--- src/rtl/hpu_pkg.sv ---
// Shared types and default sizing for the HPU trigger-event path.
// No ports; imported by hpu_trig_evt_arb.
package hpu_pkg;

  typedef enum logic {
    ARB  = 1'b0,
    HOLD = 1'b1
  } trig_arb_st_e;

  localparam int TRIG_CH_NUM    = 4;
  localparam int TRIG_EVT_DEPTH = 4;
  localparam int TRIG_EVT_DW    = 32;

endpackage

--- src/rtl/hpu_trig_evt_fifo.sv ---
// One DEPTH x DATA_W event FIFO with synchronous flush.
// Ports: clk_i/rst_ni, flush_i, push_i/data_i, pop_i/head_o, full_o, empty_o, lvl_o.
module hpu_trig_evt_fifo #(
  parameter int DEPTH  = 4,
  parameter int DATA_W = 32,
  localparam int AW    = $clog2(DEPTH)
) (
  input  logic              clk_i,
  input  logic              rst_ni,
  input  logic              flush_i,
  input  logic              push_i,
  input  logic [DATA_W-1:0] data_i,
  input  logic              pop_i,
  output logic [DATA_W-1:0] head_o,
  output logic              full_o,
  output logic              empty_o,
  output logic [AW:0]       lvl_o
);

  logic [AW:0]       wptr_q;
  logic [AW:0]       rptr_q;
  logic [DATA_W-1:0] mem_q [DEPTH];
  logic              push_ok;
  logic              pop_ok;

  assign full_o  = (wptr_q[AW] != rptr_q[AW]) &&
                   (wptr_q[AW-1:0] == rptr_q[AW-1:0]);
  assign empty_o = (wptr_q == rptr_q);
  assign lvl_o   = wptr_q - rptr_q;
  assign head_o  = mem_q[rptr_q[AW-1:0]];

  assign push_ok = push_i && !full_o && !flush_i;
  assign pop_ok  = pop_i && !empty_o && !flush_i;

  always_ff @(posedge clk_i or negedge rst_ni) begin
    if (!rst_ni) begin
      wptr_q <= '0;
      rptr_q <= '0;
    end else if (flush_i) begin
      wptr_q <= '0;
      rptr_q <= '0;
    end else begin
      if (push_ok) wptr_q <= wptr_q + 1'b1;
      if (pop_ok)  rptr_q <= rptr_q + 1'b1;
    end
  end

  // Payload storage needs no reset: empty slots are never presented.
  always_ff @(posedge clk_i) begin
    if (push_ok) mem_q[wptr_q[AW-1:0]] <= data_i;
  end

endmodule

--- src/rtl/hpu_trig_evt_arb.sv ---
// Multi-channel trigger-event collector: per-channel FIFOs merged by a
// round-robin arbiter into one valid/ready stream. Ports: clk_i, rst_ni,
// evt_vld_i/evt_data_i/evt_rdy_o (per channel), out_vld_o/out_data_o/
// out_ch_o/out_rdy_i, flush_i, ch_lvl_o. Option: HPU_TRIG_CH0_PRIO_EN
// makes channel 0 strict priority.
module hpu_trig_evt_arb
  import hpu_pkg::*;
#(
  parameter int CH_NUM  = TRIG_CH_NUM,
  parameter int DEPTH   = TRIG_EVT_DEPTH,
  parameter int DATA_W  = TRIG_EVT_DW,
  localparam int CH_W   = $clog2(CH_NUM),
  localparam int LW     = $clog2(DEPTH) + 1
) (
  input  logic                     clk_i,
  input  logic                     rst_ni,
  input  logic [CH_NUM-1:0]        evt_vld_i,
  input  logic [CH_NUM*DATA_W-1:0] evt_data_i,
  output logic [CH_NUM-1:0]        evt_rdy_o,
  output logic                     out_vld_o,
  output logic [DATA_W-1:0]        out_data_o,
  output logic [CH_W-1:0]          out_ch_o,
  input  logic                     out_rdy_i,
  input  logic                     flush_i,
  output logic [CH_NUM*LW-1:0]     ch_lvl_o
);

  logic [CH_NUM-1:0] full;
  logic [CH_NUM-1:0] empty;
  logic [CH_NUM-1:0] push;
  logic [CH_NUM-1:0] pop;
  logic [DATA_W-1:0] head [CH_NUM];

  trig_arb_st_e    st_q, st_d;
  logic [CH_W-1:0] rr_q, rr_d;
  logic [CH_W-1:0] hold_q, hold_d;
  logic [CH_W-1:0] srch;
  logic [CH_W-1:0] grant;
  logic            vld;
  logic            hs;

  assign evt_rdy_o = ~full & {CH_NUM{~flush_i}};
  assign push      = evt_vld_i & evt_rdy_o;

  for (genvar k = 0; k < CH_NUM; k++) begin : g_ch
    hpu_trig_evt_fifo #(
      .DEPTH  (DEPTH),
      .DATA_W (DATA_W)
    ) u_fifo (
      .clk_i   (clk_i),
      .rst_ni  (rst_ni),
      .flush_i (flush_i),
      .push_i  (push[k]),
      .data_i  (evt_data_i[k*DATA_W +: DATA_W]),
      .pop_i   (pop[k]),
      .head_o  (head[k]),
      .full_o  (full[k]),
      .empty_o (empty[k]),
      .lvl_o   (ch_lvl_o[k*LW +: LW])
    );
  end

  // First non-empty channel at or above rr, wrapping.
  always_comb begin
    logic            found;
    logic [CH_W-1:0] ci;
    srch  = '0;
    found = 1'b0;
    for (int i = 0; i < CH_NUM; i++) begin
      ci = CH_W'((int'(rr_q) + i) % CH_NUM);
      if (!found && !empty[ci]) begin
        srch  = ci;
        found = 1'b1;
      end
    end
`ifdef HPU_TRIG_CH0_PRIO_EN
    if (!empty[0]) srch = '0;
`endif
  end

  assign grant = (st_q == HOLD) ? hold_q : srch;
  assign vld   = (st_q == HOLD) || !(&empty);
  assign hs    = vld && out_rdy_i && !flush_i;

  assign out_vld_o  = vld;
  assign out_data_o = vld ? head[grant] : '0;
  assign out_ch_o   = vld ? grant : '0;

  always_comb begin
    pop = '0;
    if (hs) pop[grant] = 1'b1;
  end

  always_comb begin
    st_d   = st_q;
    rr_d   = rr_q;
    hold_d = hold_q;
    unique case (st_q)
      ARB: begin
        if (vld && !out_rdy_i) begin
          st_d   = HOLD;
          hold_d = srch;
        end
      end
      HOLD: begin
        if (out_rdy_i) st_d = ARB;
      end
      default: st_d = ARB;
    endcase
    if (hs) begin
      rr_d = (grant == CH_W'(CH_NUM - 1)) ? '0 : grant + CH_W'(1);
`ifdef HPU_TRIG_CH0_PRIO_EN
      // Channel 0 bypasses the rotation, so it must not disturb it.
      if (grant == '0) rr_d = rr_q;
`endif
    end
    if (flush_i) begin
      st_d   = ARB;
      rr_d   = '0;
      hold_d = '0;
    end
  end

  always_ff @(posedge clk_i or negedge rst_ni) begin
    if (!rst_ni) begin
      st_q   <= ARB;
      rr_q   <= '0;
      hold_q <= '0;
    end else begin
      st_q   <= st_d;
      rr_q   <= rr_d;
      hold_q <= hold_d;
    end
  end

endmodule
--- config.mk ---
export PLATFORM = ihp-sg13g2
export DESIGN_NAME = hpu_trig_evt_arb
export DESIGN_NICKNAME = d
export VERILOG_FILES = /design/src/rtl/hpu_pkg.sv /design/src/rtl/hpu_trig_evt_fifo.sv /design/src/rtl/hpu_trig_evt_arb.sv
export SDC_FILE = /design/constraint.sdc
export NUM_CORES = 1
export LEC_CHECK = 0
export ABC_AREA = 1
export BUFFER_PORTS_ARGS = -buffer_cell sg13g2_buf_4
export CELL_PAD_IN_SITES_DETAIL_PLACEMENT = 0
export CELL_PAD_IN_SITES_GLOBAL_PLACEMENT = 1
export CORE_ASPECT_RATIO = 1.75
export CORE_MARGIN = 20
export CORE_UTILIZATION = 45
export DETAILED_ROUTE_END_ITERATION = 10
export PLACE_DENSITY = 0.78
export SYNTH_ARGS = -nofsm -noshare
export SYNTH_HDL_FRONTEND = slang
export SYNTH_SLANG_ARGS = --single-unit
export TNS_END_PERCENT = 30
--- constraint.sdc ---
create_clock -name clk_i -period 2.6 [get_ports clk_i]
set_clock_uncertainty 0.05 [all_clocks]
set_input_delay 0.52 -clock clk_i [delete_from_list [all_inputs] [get_ports clk_i]]
set_output_delay 0.52 -clock clk_i [all_outputs]
set_load 0.005 [all_outputs]
==> flow_summary.yaml, run 1 <==
clock_network:
  cts.sinks: 541
  clk_pin_slew_ns: 0.02
  cts-buffers-inserted: 85
  h-tree-depth: 4
  cts_tree: "built"
  clock_latency_ns: 0.33
  cts-hold-fix-buffers: 0
  cts-root-buf: "buf_16"
  clockBufferDepth: 3
pwr:
  p_sw_share_pct: 26.2
  max-vdd-ir-drop_v: 0.0181
  p_comb_share_pct: 29.6
  p_leak_nw: 3150
  p_sw_mw: 8.46
  power_density_nw_per_um2: 533
  seqPwrFrac_pct: 45.4
  intPower_mw: 23.8
  total_power_mw: 32.3
  pwr-share-clk_pct: 25.0
synth:
  yosysSeqAreaShare_pct: 55.6
  yosysMostFrequentCell: "nand2_1"
  ys_ff_latch: 541
  synth.avg_cell_area_um2: 15.7
  yosysUniqueCellTypes: 28
  synth_top_area_share_pct: 55.6
  synth_area_leader_cell: "dfrbpq_1"
  netlist_top_cells_area: "dfrbpq_1 (56%), o21ai_1 (12%), nand2_1 (12%)"
  ys.flop_type: "dfrbpq_1"
  yosys_warnings: 1
  postSynthCellCount: 3040
  synth.cell_area_um2: 47700
  synth_commonest_cells: "nand2_1 (777), o21ai_1 (655), dfrbpq_1 (541)"
placed_design:
  dp_cells: 3893
  gp_congestion: 0.570
  port_buffers: 186
  dp_hpwl_um: 90200
global_route:
  grt_pass1_wl_um: 168000
  grt_antenna_before_repair: 0
  grt_pass1_vias: 23200
  grt_start_max_net_pins: 17
  grt_usage_pct: 10.8
  grt_overflow: 0
critical_path:
  cp-startpoint: "g_ch[2].u_fifo.wptr_q[0]"
  rrSetupSlack_ns: 0.44
  rr_startpoint: "g_ch[3].u_fifo.wptr_q[1]"
  crit_required_ns: 2.03
  path_class: "flip-flop to output pin"
  crit_slowest_cell: "nand3_1"
  cp_max_fo: 5
  r2r-end: "g_ch[3].u_fifo.rptr_q[2]"
  critPathTopFamily: "simple AND/OR/NAND/NOR gates"
  worstSetupEndpointType: "output pin"
  crit_buf_inv: 3
  cp-start-kind: "flip-flop"
  cpPeakStageDelay_ns: 0.27
  cp.arrival_ns: 2.29
  crit_chain: "xnor2_1 -> nand3_1 -> nand2_2 -> nand3_1 -> nand2_2 -> nand2_1 -> nor2b_1 -> nor2b_1 -> nand2_2 -> nand2_2 -> nand2_2 -> buf_8 -> buf_4 -> nand3_1 -> nand2_2 -> nor2_2 -> nor2b_2 -> buf_8"
  crit_top_cell: "nand2_2"
  cp.depth: 18
  ff2ff_path_depth: 14
  crit_end: "out_data_o[9]"
floorplanning:
  die_h_um: 471
  row_count: 113
  io-pin-count: 187
  die_x_um: 286
  initial_core_util_pct: 45.4
  core-area_um2: 105000
  nWellTaps: 0
  die_area_um2: 135000
finish:
  antenna_cells: 0
  nFillCells: 5734
  utilization_pct: 57.7
  drive_above_1_share_pct: 12.9
  synthToLayoutAreaGrowth_pct: 27.0
  layout.nets: 4141
  layoutNonFillerInstCount: 4016
timing:
  hold_viol: 0
  fin_crit_sh_pct: 110
  drv_fanout: 1
  tns_ns: -6.76
  setup_violations: 32
  min_period_ns: 2.86
  timing.fmax_mhz: 350
  worstMarginPinSlew_ns: 0.480
  rsz0062_at_grt: "yes"
  fin_ws_ns: -0.259
  slew_viol_final: 0
  slew_headroom_pct: 80.9
drt:
  ant_nets: 0
  via_count: 23600
  avgRoutedWirePerCell_um: 28.1
  first_pass_iters: 7
  drcViolationCount: 0
  routed_wl_um: 113000
  via_per_inst: 5.89
  first_iter_violations: 1448
status:
  violations: "max-fanout violations, negative setup slack"
  status: "complete, but fails checks"
job:
  max_cap_violations: 0
hold_path:
  hold_depth: 2
  min_path_type: "flip-flop to flip-flop"
## layout by cell type, fill, tap and decap left out
master and count:
nand2_2 61, a21oi_2 3, nand2_1 729, a21oi_1 144, nor2_2 43, nor2b_1 8, mux2_1 1, nor2_1 16
nand3_1 149, a22oi_1 128, o21ai_1 655, buf_8 36, inv_1 166, nor2b_2 29, nand4_1 3, nor3_1 3
nand2b_1 71, xor2_1 7, nand3b_1 1, and3_1 1, dfrbpq_1 534, and2_1 4, dfrbpq_2 7, buf_2 42
xnor2_1 25, buf_1 340, inv_2 2, buf_16 101, tiehi 512, buf_4 195
## kinds of logic (layout without fill, tap and decap cells)
kind of cell / after synthesis / after routing / share of synthesized area (%)
xor+xnor: 32 / 32 / 0.974
mux: 1 / 1 / 0.0381
other cells: 1 / 512 / 0.0152
simple gates: 1118 / 1118 / 18.4
compound gates: 930 / 930 / 18.2
flops: 541 / 541 / 55.6
buf+inv: 417 / 882 / 6.74
## through the flow
step	area, um^2	setup WS [ns]	hold slack, ns
2_1_floorplan	51400	0.511	0.216
3_3_place_gp	55000	-0.0459	0.225
3_5_place_dp	55000	-0.110	0.229
4_1_cts	60100	-0.249	0.237
5_1_grt	60500	-0.431	0.217
6_report	60500	-0.259	0.232
## area by class of cell
type	count	area, um^2	area share (%)
sequential	541	26500	43.8
timing repair buffer	616	6690	11.0
clock buffer	98	4420	7.31
tie	512	3720	6.14
multi-input combinational	2081	18300	30.2
inverter	168	918	1.52
## state kept, by name, indices dropped and copies added (netlist names)
name,flops
g_ch.u_fifo.wptr_q,12
g_ch.u_fifo.mem_q,512
rr_q,2
g_ch.u_fifo.rptr_q,12
st_q,1
hold_q,2
## power by group through the flow
stage               clock network [mW]  logic, mW  registers (mW)
floorplan                            0       4.93            14.5
global route                      8.42       10.3            14.8
global placement                     0       7.61            14.6
CTS                               8.12       8.72            14.6
detailed placement                   0       7.77            14.7
finish                            8.06       9.56            14.6
## layer usage
metal   GRT usage (%)  wire length (um)
Metal4          0.230              4740
Metal2           28.6             62200
Metal5          0.118               344
Metal3           15.5             45500
## worst min-delay path by stage
stage | start | endpoint | slack [ns]
global placement | g_ch[3].u_fifo.mem_q[1][9] | g_ch[3].u_fifo.mem_q[1][9] | 0.22
detailed placement | g_ch[3].u_fifo.mem_q[0][21] | g_ch[3].u_fifo.mem_q[0][21] | 0.23
floorplan | g_ch[2].u_fifo.mem_q[0][11] | g_ch[2].u_fifo.mem_q[0][11] | 0.22
finish | g_ch[3].u_fifo.mem_q[0][21] | g_ch[3].u_fifo.mem_q[0][21] | 0.23
CTS | g_ch[3].u_fifo.mem_q[1][26] | g_ch[3].u_fifo.mem_q[1][26] | 0.24
global route | rst_ni | g_ch[3].u_fifo.wptr_q[2] | 0.22
## timing repair
action                                  in CTS  in global routing
resized for setup                          118                 62
setup buffers                               21                  7
endpoints found under the setup margin      34                 35
pin swaps                                   29                 52
## worst reg2reg max path, stage by stage (launching register included)
cell and delay [ns]:
dfrbpq_2 0.21, xnor2_1 0.11, nand3_1 0.08, buf_2 0.13, buf_1 0.09, inv_1 0.05, nand4_1 0.05, buf_1 0.23
nand2_1 0.21, nor2_1 0.12, inv_1 0.11, nor2_1 0.13, nand3_1 0.25, nand2_1 0.14, o21ai_1 0.08
Note: power is estimated with default switching activity, not from simulation.
==> inputs of run 2 (changes only) <==
--- a/config.mk
+++ b/config.mk
@@ -12,3 +12,3 @@
 export CORE_ASPECT_RATIO = 1.75
-export CORE_MARGIN = 20
+export CORE_MARGIN = 30
 export CORE_UTILIZATION = 45
--- a/constraint.sdc
+++ b/constraint.sdc
@@ -4,2 +4,2 @@
 set_output_delay 0.52 -clock clk_i [all_outputs]
-set_load 0.005 [all_outputs]
+set_load 0.1 [all_outputs]
==> run 2 against run 1 <==
Effect of this change: the run still ends with max-fanout violations, negative setup slack unresolved; cell count increased by 0.20%; cell area is 1.1% higher; global-route usage is 0.93 points lower; non-clock buffer count rose by 8; core utilization up 0.61 points; clock power barely moved; wire length up 2.0%; sequential share of layout area down 0.45 points; count of clock-buffer cells in the layout stayed put; largest cell class unchanged.
==> flow_summary.yaml, run 2 (same netlist as run 1, synthesis figures left out) <==
floorplanning:
  io-pin-count: 187
  initial_core_util_pct: 45.4
  row_count: 113
  die_area_um2: 150000
  nWellTaps: 0
  core-area_um2: 105000
  die_h_um: 491
  die_x_um: 306
critical_path:
  crit_required_ns: 2.03
  cpPeakStageDelay_ns: 0.19
  rrSetupSlack_ns: 0.45
  worstSetupEndpointType: "output pin"
  cp_max_fo: 7
  crit_chain: "xnor2_1 -> nand3_1 -> buf_2 -> nand2_2 -> nand2_2 -> o21ai_1 -> nand3_1 -> nand2_2 -> buf_1 -> a21oi_2 -> buf_8 -> buf_16 -> buf_16 -> nand3_1 -> nand2_1 -> nor2_2 -> nor2b_2 -> buf_8"
  ff2ff_path_depth: 18
  path_class: "flip-flop to output pin"
  crit_slowest_cell: "dfrbpq_2"
  cp-start-kind: "flip-flop"
  cp.arrival_ns: 2.19
placed_design:
  dp_hpwl_um: 92400
  dp_cells: 3903
  port_buffers: 186
  gp_congestion: 0.569
  pre_cts_slack_ns: -0.0904
clock_network:
  h-tree-depth: 4
  cts-root-buf: "buf_16"
  cts-hold-fix-buffers: 0
  cts_tree: "built"
  clk_pin_slew_ns: 0.03
  clockBufferDepth: 3
  cts.sinks: 541
  clock_latency_ns: 0.33
  cts-buffers-inserted: 85
drt:
  via_count: 23700
  avgRoutedWirePerCell_um: 28.6
  drcViolationCount: 0
  ant_nets: 0
  first_iter_violations: 1392
  via_per_inst: 5.90
  first_pass_iters: 5
  routed_wl_um: 115000
timing:
  drv_fanout: 1
  slew_viol_final: 0
  setup_violations: 32
  hold_viol: 0
  fin_ws_ns: -0.164
  slew_headroom_pct: 81.1
  min_period_ns: 2.76
  whs_ns: 0.235
  worstMarginPinSlew_ns: 0.473
  fin_crit_sh_pct: 106
  timing.fmax_mhz: 362
  rsz0062_at_grt: "yes"
hold_path:
  min_path_type: "flip-flop to flip-flop"
  hold_depth: 2
pwr:
  p_leak_nw: 3130
  max-vdd-ir-drop_v: 0.0396
  total_power_mw: 36.2
  power_density_nw_per_um2: 591
global_route:
  grt_overflow: 0
  grt_pass1_vias: 23500
  grt_start_max_net_pins: 17
  grt_pass1_wl_um: 171000
  grt_antenna_before_repair: 0
  grt_usage_pct: 9.86
finish:
  layoutNonFillerInstCount: 4024
  antenna_cells: 0
  largest_reg_flops: 512
  layout.nets: 4149
  utilization_pct: 58.3
  synthToLayoutAreaGrowth_pct: 28.3
  drive_above_1_share_pct: 13.4
  final_common_cell: "nand2_1"
  final_cell_mix: "nand2_1 (743), o21ai_1 (655), dfrbpq_1 (531)"
  nFillCells: 5705
status:
  status: "complete, but fails checks"
  violations: "max-fanout violations, negative setup slack"
job:
  max_cap_violations: 0
[run 2: final timing paths]
check                                             endpoint                  startpoint
worst max-delay path                        out_data_o[25]    g_ch[3].u_fifo.rptr_q[0]
worst min-delay path            g_ch[3].u_fifo.mem_q[1][8]  g_ch[3].u_fifo.mem_q[1][8]
worst max register to register    g_ch[2].u_fifo.rptr_q[1]    g_ch[0].u_fifo.rptr_q[1]
worst min register to register  g_ch[3].u_fifo.mem_q[1][8]  g_ch[3].u_fifo.mem_q[1][8]
max in group asynchronous         g_ch[1].u_fifo.wptr_q[2]                      rst_ni
min in group asynchronous         g_ch[3].u_fifo.wptr_q[2]                      rst_ni
[run 2: layer usage]
| layer | part of all wire (%) | wire, um | GRT usage [%] |
|---|---|---|---|
| Metal2 | 55 | 63100 | 25.4 |
| Metal3 | 41 | 47200 | 14.5 |
| Metal4 | 3.7 | 4240 | 0.416 |
| Metal5 | 0.35 | 406 | 0.0848 |
[run 2: cell type report]
class	count	area, um^2	area share, %
clock buffer	98	4420	7.23
inverter	168	914	1.50
multi-input combinational	2081	18200	29.8
sequential	541	26500	43.4
tie	512	3720	6.08
timing repair buffer	624	7370	12.0
[run 2: worst max-delay path, delay by kind of cell, from the launching register on]
family                    cells  cell delay, ns
DFF                           1            0.19
buffers and inverters         6            0.57
and+or+nand+nor               9            0.72
xor gates and xnor gates      1            0.12
AOI/OAI and AO/OA             2            0.25
[run 2: metrics by stage]
| stage | cell area (um^2) | setup TNS (ns) |
|---|---|---|
| after global placement | 55400 | -0.0103 |
| after global routing | 61200 | -11.50 |
| after detailed placement | 55400 | -0.839 |
| final | 61200 | -4.26 |
| after CTS | 60900 | -5.90 |
| after floorplan | 51400 | -47.61 |
[run 2: what timing repair did]
item,in CTS,in global routing
setup buffers,18,6
gates resized for setup,162,37
pin swaps,59,35
setup endpoints to repair,34,36
[run 2: report_power, final]
| part | switching [mW] | internal (mW) |
|---|---|---|
| sequential | 0.695 | 13.9 |
| combinational | 8.09 | 5.35 |
| clock | 2.63 | 5.44 |
==> inputs of run 3 (changes only) <==
Settings changed: CELL_PAD_IN_SITES_DETAIL_PLACEMENT 0 to 2, CELL_PAD_IN_SITES_GLOBAL_PLACEMENT 1 to 2, CORE_UTILIZATION 45 to 40, HOLD_SLACK_MARGIN from default to 0.08, PLACE_DENSITY 0.78 to 0.83.
==> run 3 against run 2 <==
Effect of this change: the run still ends with max-fanout violations, negative setup slack unresolved; wire length increased by 31%; count of clock-buffer cells in the layout is the same; first-iteration DRC count is 32% higher; cell area grew 1.3%; sequential cell count unchanged; via count increased by 8.3%; global-route usage grew 1.4 points; worst setup slack worse by 0.74 ns; total power is 5.2% higher; core utilization shrank 5.8 points; clock power grew 2%; largest cell class unchanged; worst hold slack improved by 0.00096 ns.
==> flow_summary.yaml, run 3 (same netlist as run 1, synthesis figures left out) <==
status:
  status: "complete, but fails checks"
  violations: "max-fanout violations, negative setup slack"
finish:
  largest_reg_flops: 512
  layout.nets: 4224
  layoutNonFillerInstCount: 4099
  final_common_cell: "nand2_1"
  utilization_pct: 52.4
  final_cell_mix: "nand2_1 (726), o21ai_1 (655), dfrbpq_1 (533)"
  synthToLayoutAreaGrowth_pct: 30.0
  drive_above_1_share_pct: 13.7
  antenna_cells: 0
placed_design:
  dp_hpwl_um: 108000
  gp_congestion: 0.530
  pre_cts_slack_ns: -0.364
  port_buffers: 186
  dp_cells: 3926
pwr:
  power_density_nw_per_um2: 614
  p_leak_nw: 3860
  max-vdd-ir-drop_v: 0.0230
  total_power_mw: 38.0
timing:
  tns_ns: -21.52
  timing.fmax_mhz: 286
  slew_headroom_pct: 81.1
  slew_viol_final: 0
  fin_crit_sh_pct: 135
  fin_ws_ns: -0.902
  worstMarginPinSlew_ns: 0.473
  drv_fanout: 1
  min_period_ns: 3.50
  rsz0062_at_grt: "yes"
  setup_violations: 36
  hold_viol: 0
floorplanning:
  die_h_um: 517
  initial_core_util_pct: 40.3
  row_count: 120
  core-area_um2: 118000
  nWellTaps: 0
  die_x_um: 321
  die_area_um2: 166000
  io-pin-count: 187
critical_path:
  rr_startpoint: "g_ch[0].u_fifo.rptr_q[2]"
  cp_max_fo: 3
  crit_slowest_cell: "nand3_1"
  rrSetupSlack_ns: -0.90
  crit_buf_inv: 23
  cp.arrival_ns: 3.67
  ff2ff_path_depth: 34
  crit_top_cell: "buf_1"
  cp-startpoint: "g_ch[0].u_fifo.rptr_q[2]"
  crit_end: "hold_q[0]"
  crit_required_ns: 2.77
  r2r-end: "hold_q[0]"
  path_class: "flip-flop to flip-flop"
  cp-start-kind: "flip-flop"
  worstSetupEndpointType: "flip-flop"
  critPathTopFamily: "buffers and inverters"
  cp.depth: 34
  cpPeakStageDelay_ns: 0.23
global_route:
  grt_start_max_net_pins: 17
  grt_pass1_wl_um: 212000
  grt_overflow: 0
  grt_usage_pct: 11.2
  grt_pass1_vias: 26100
  grt_antenna_before_repair: 0
drt:
  metal3_length_um: 54400
  first_pass_iters: 5
  avgRoutedWirePerCell_um: 36.7
  routed_wl_um: 150000
  ant_nets: 0
  via_per_inst: 6.27
  via_count: 25700
  first_iter_violations: 1833
  wl_metal2_um: 87400
  dr_wl_metal4_um: 8340
  drcViolationCount: 0
clock_network:
  cts.sinks: 541
  clockBufferDepth: 3
  cts-root-buf: "buf_16"
  clock_latency_ns: 0.36
  cts-buffers-inserted: 85
  clk_pin_slew_ns: 0.03
  cts_tree: "built"
  h-tree-depth: 4
hold_path:
  min_path_type: "flip-flop to flip-flop"
job:
  max_cap_violations: 0
-- run 3: cell count changes in the layout (fill, tap and decap cells not counted), moves of 3 or more --
cell     change
nand2_2     +17
buf_4        +3
buf_2        -4
nand2_1     -17
buf_16       +4
buf_1       +70
-- run 3: worst min-delay path by stage --
stage,startpoint,end,slack [ns],depth (start not counted)
2_1_floorplan,g_ch[2].u_fifo.mem_q[0][11],g_ch[2].u_fifo.mem_q[0][11],0.22,2
3_3_place_gp,g_ch[3].u_fifo.mem_q[1][11],g_ch[3].u_fifo.mem_q[1][11],0.23,2
3_5_place_dp,g_ch[2].u_fifo.mem_q[1][8],g_ch[2].u_fifo.mem_q[1][8],0.23,2
4_1_cts,g_ch[2].u_fifo.mem_q[1][8],g_ch[2].u_fifo.mem_q[1][8],0.24,2
5_1_grt,g_ch[0].u_fifo.mem_q[2][4],g_ch[0].u_fifo.mem_q[2][4],0.25,2
6_report,g_ch[2].u_fifo.mem_q[1][8],g_ch[2].u_fifo.mem_q[1][8],0.24,2
-- run 3: per-stage QoR --
stage	instance area, um^2	hold WS (ns)
after global placement	55500	0.225
after global routing	62000	0.247
after CTS	61600	0.237
after floorplan	51400	0.216
after detailed placement	55500	0.229
final	62000	0.236
-- run 3: what timing repair did --
action	in CTS	in global routing
endpoints found under the setup margin	34	40
resized for setup	186	45
setup buffers	54	33
hold buffers	0	0
pin swaps	66	58
-- run 3: layer usage --
metal / share of wire, % / vias to the layer above / global-route usage [%]
Metal1: - / 12200 / -
Metal2: 58 / 12700 / 31.7
Metal3: 36 / 824 / 14.4
Metal4: 5.5 / 16 / 0.711
Metal5: 0.13 / - / 0
-- run 3: area by class of cell --
| cell class | count | area, um^2 |
|---|---|---|
| Tie cell | 512 | 3720 |
| Fill cell | 7372 | 56200 |
| Timing Repair Buffer | 699 | 8110 |
| Sequential cell | 541 | 26500 |
| Inverter | 168 | 916 |
| Clock buffer | 98 | 4420 |
| Multi-Input combinational cell | 2081 | 18300 |
-- run 3: tightest hold or removal path, delay by kind of cell (launching register included) --
family           cells  cell delay [ns]
flip-flops           1             0.17
AND/OR/NAND/NOR      1             0.04
AO/OA/AOI/OAI        1             0.04
-- run 3: power by group --
group          switching, mW  internal [mW]
combinational           9.20           5.87
sequential             0.781           13.9
clock                   2.79           5.44
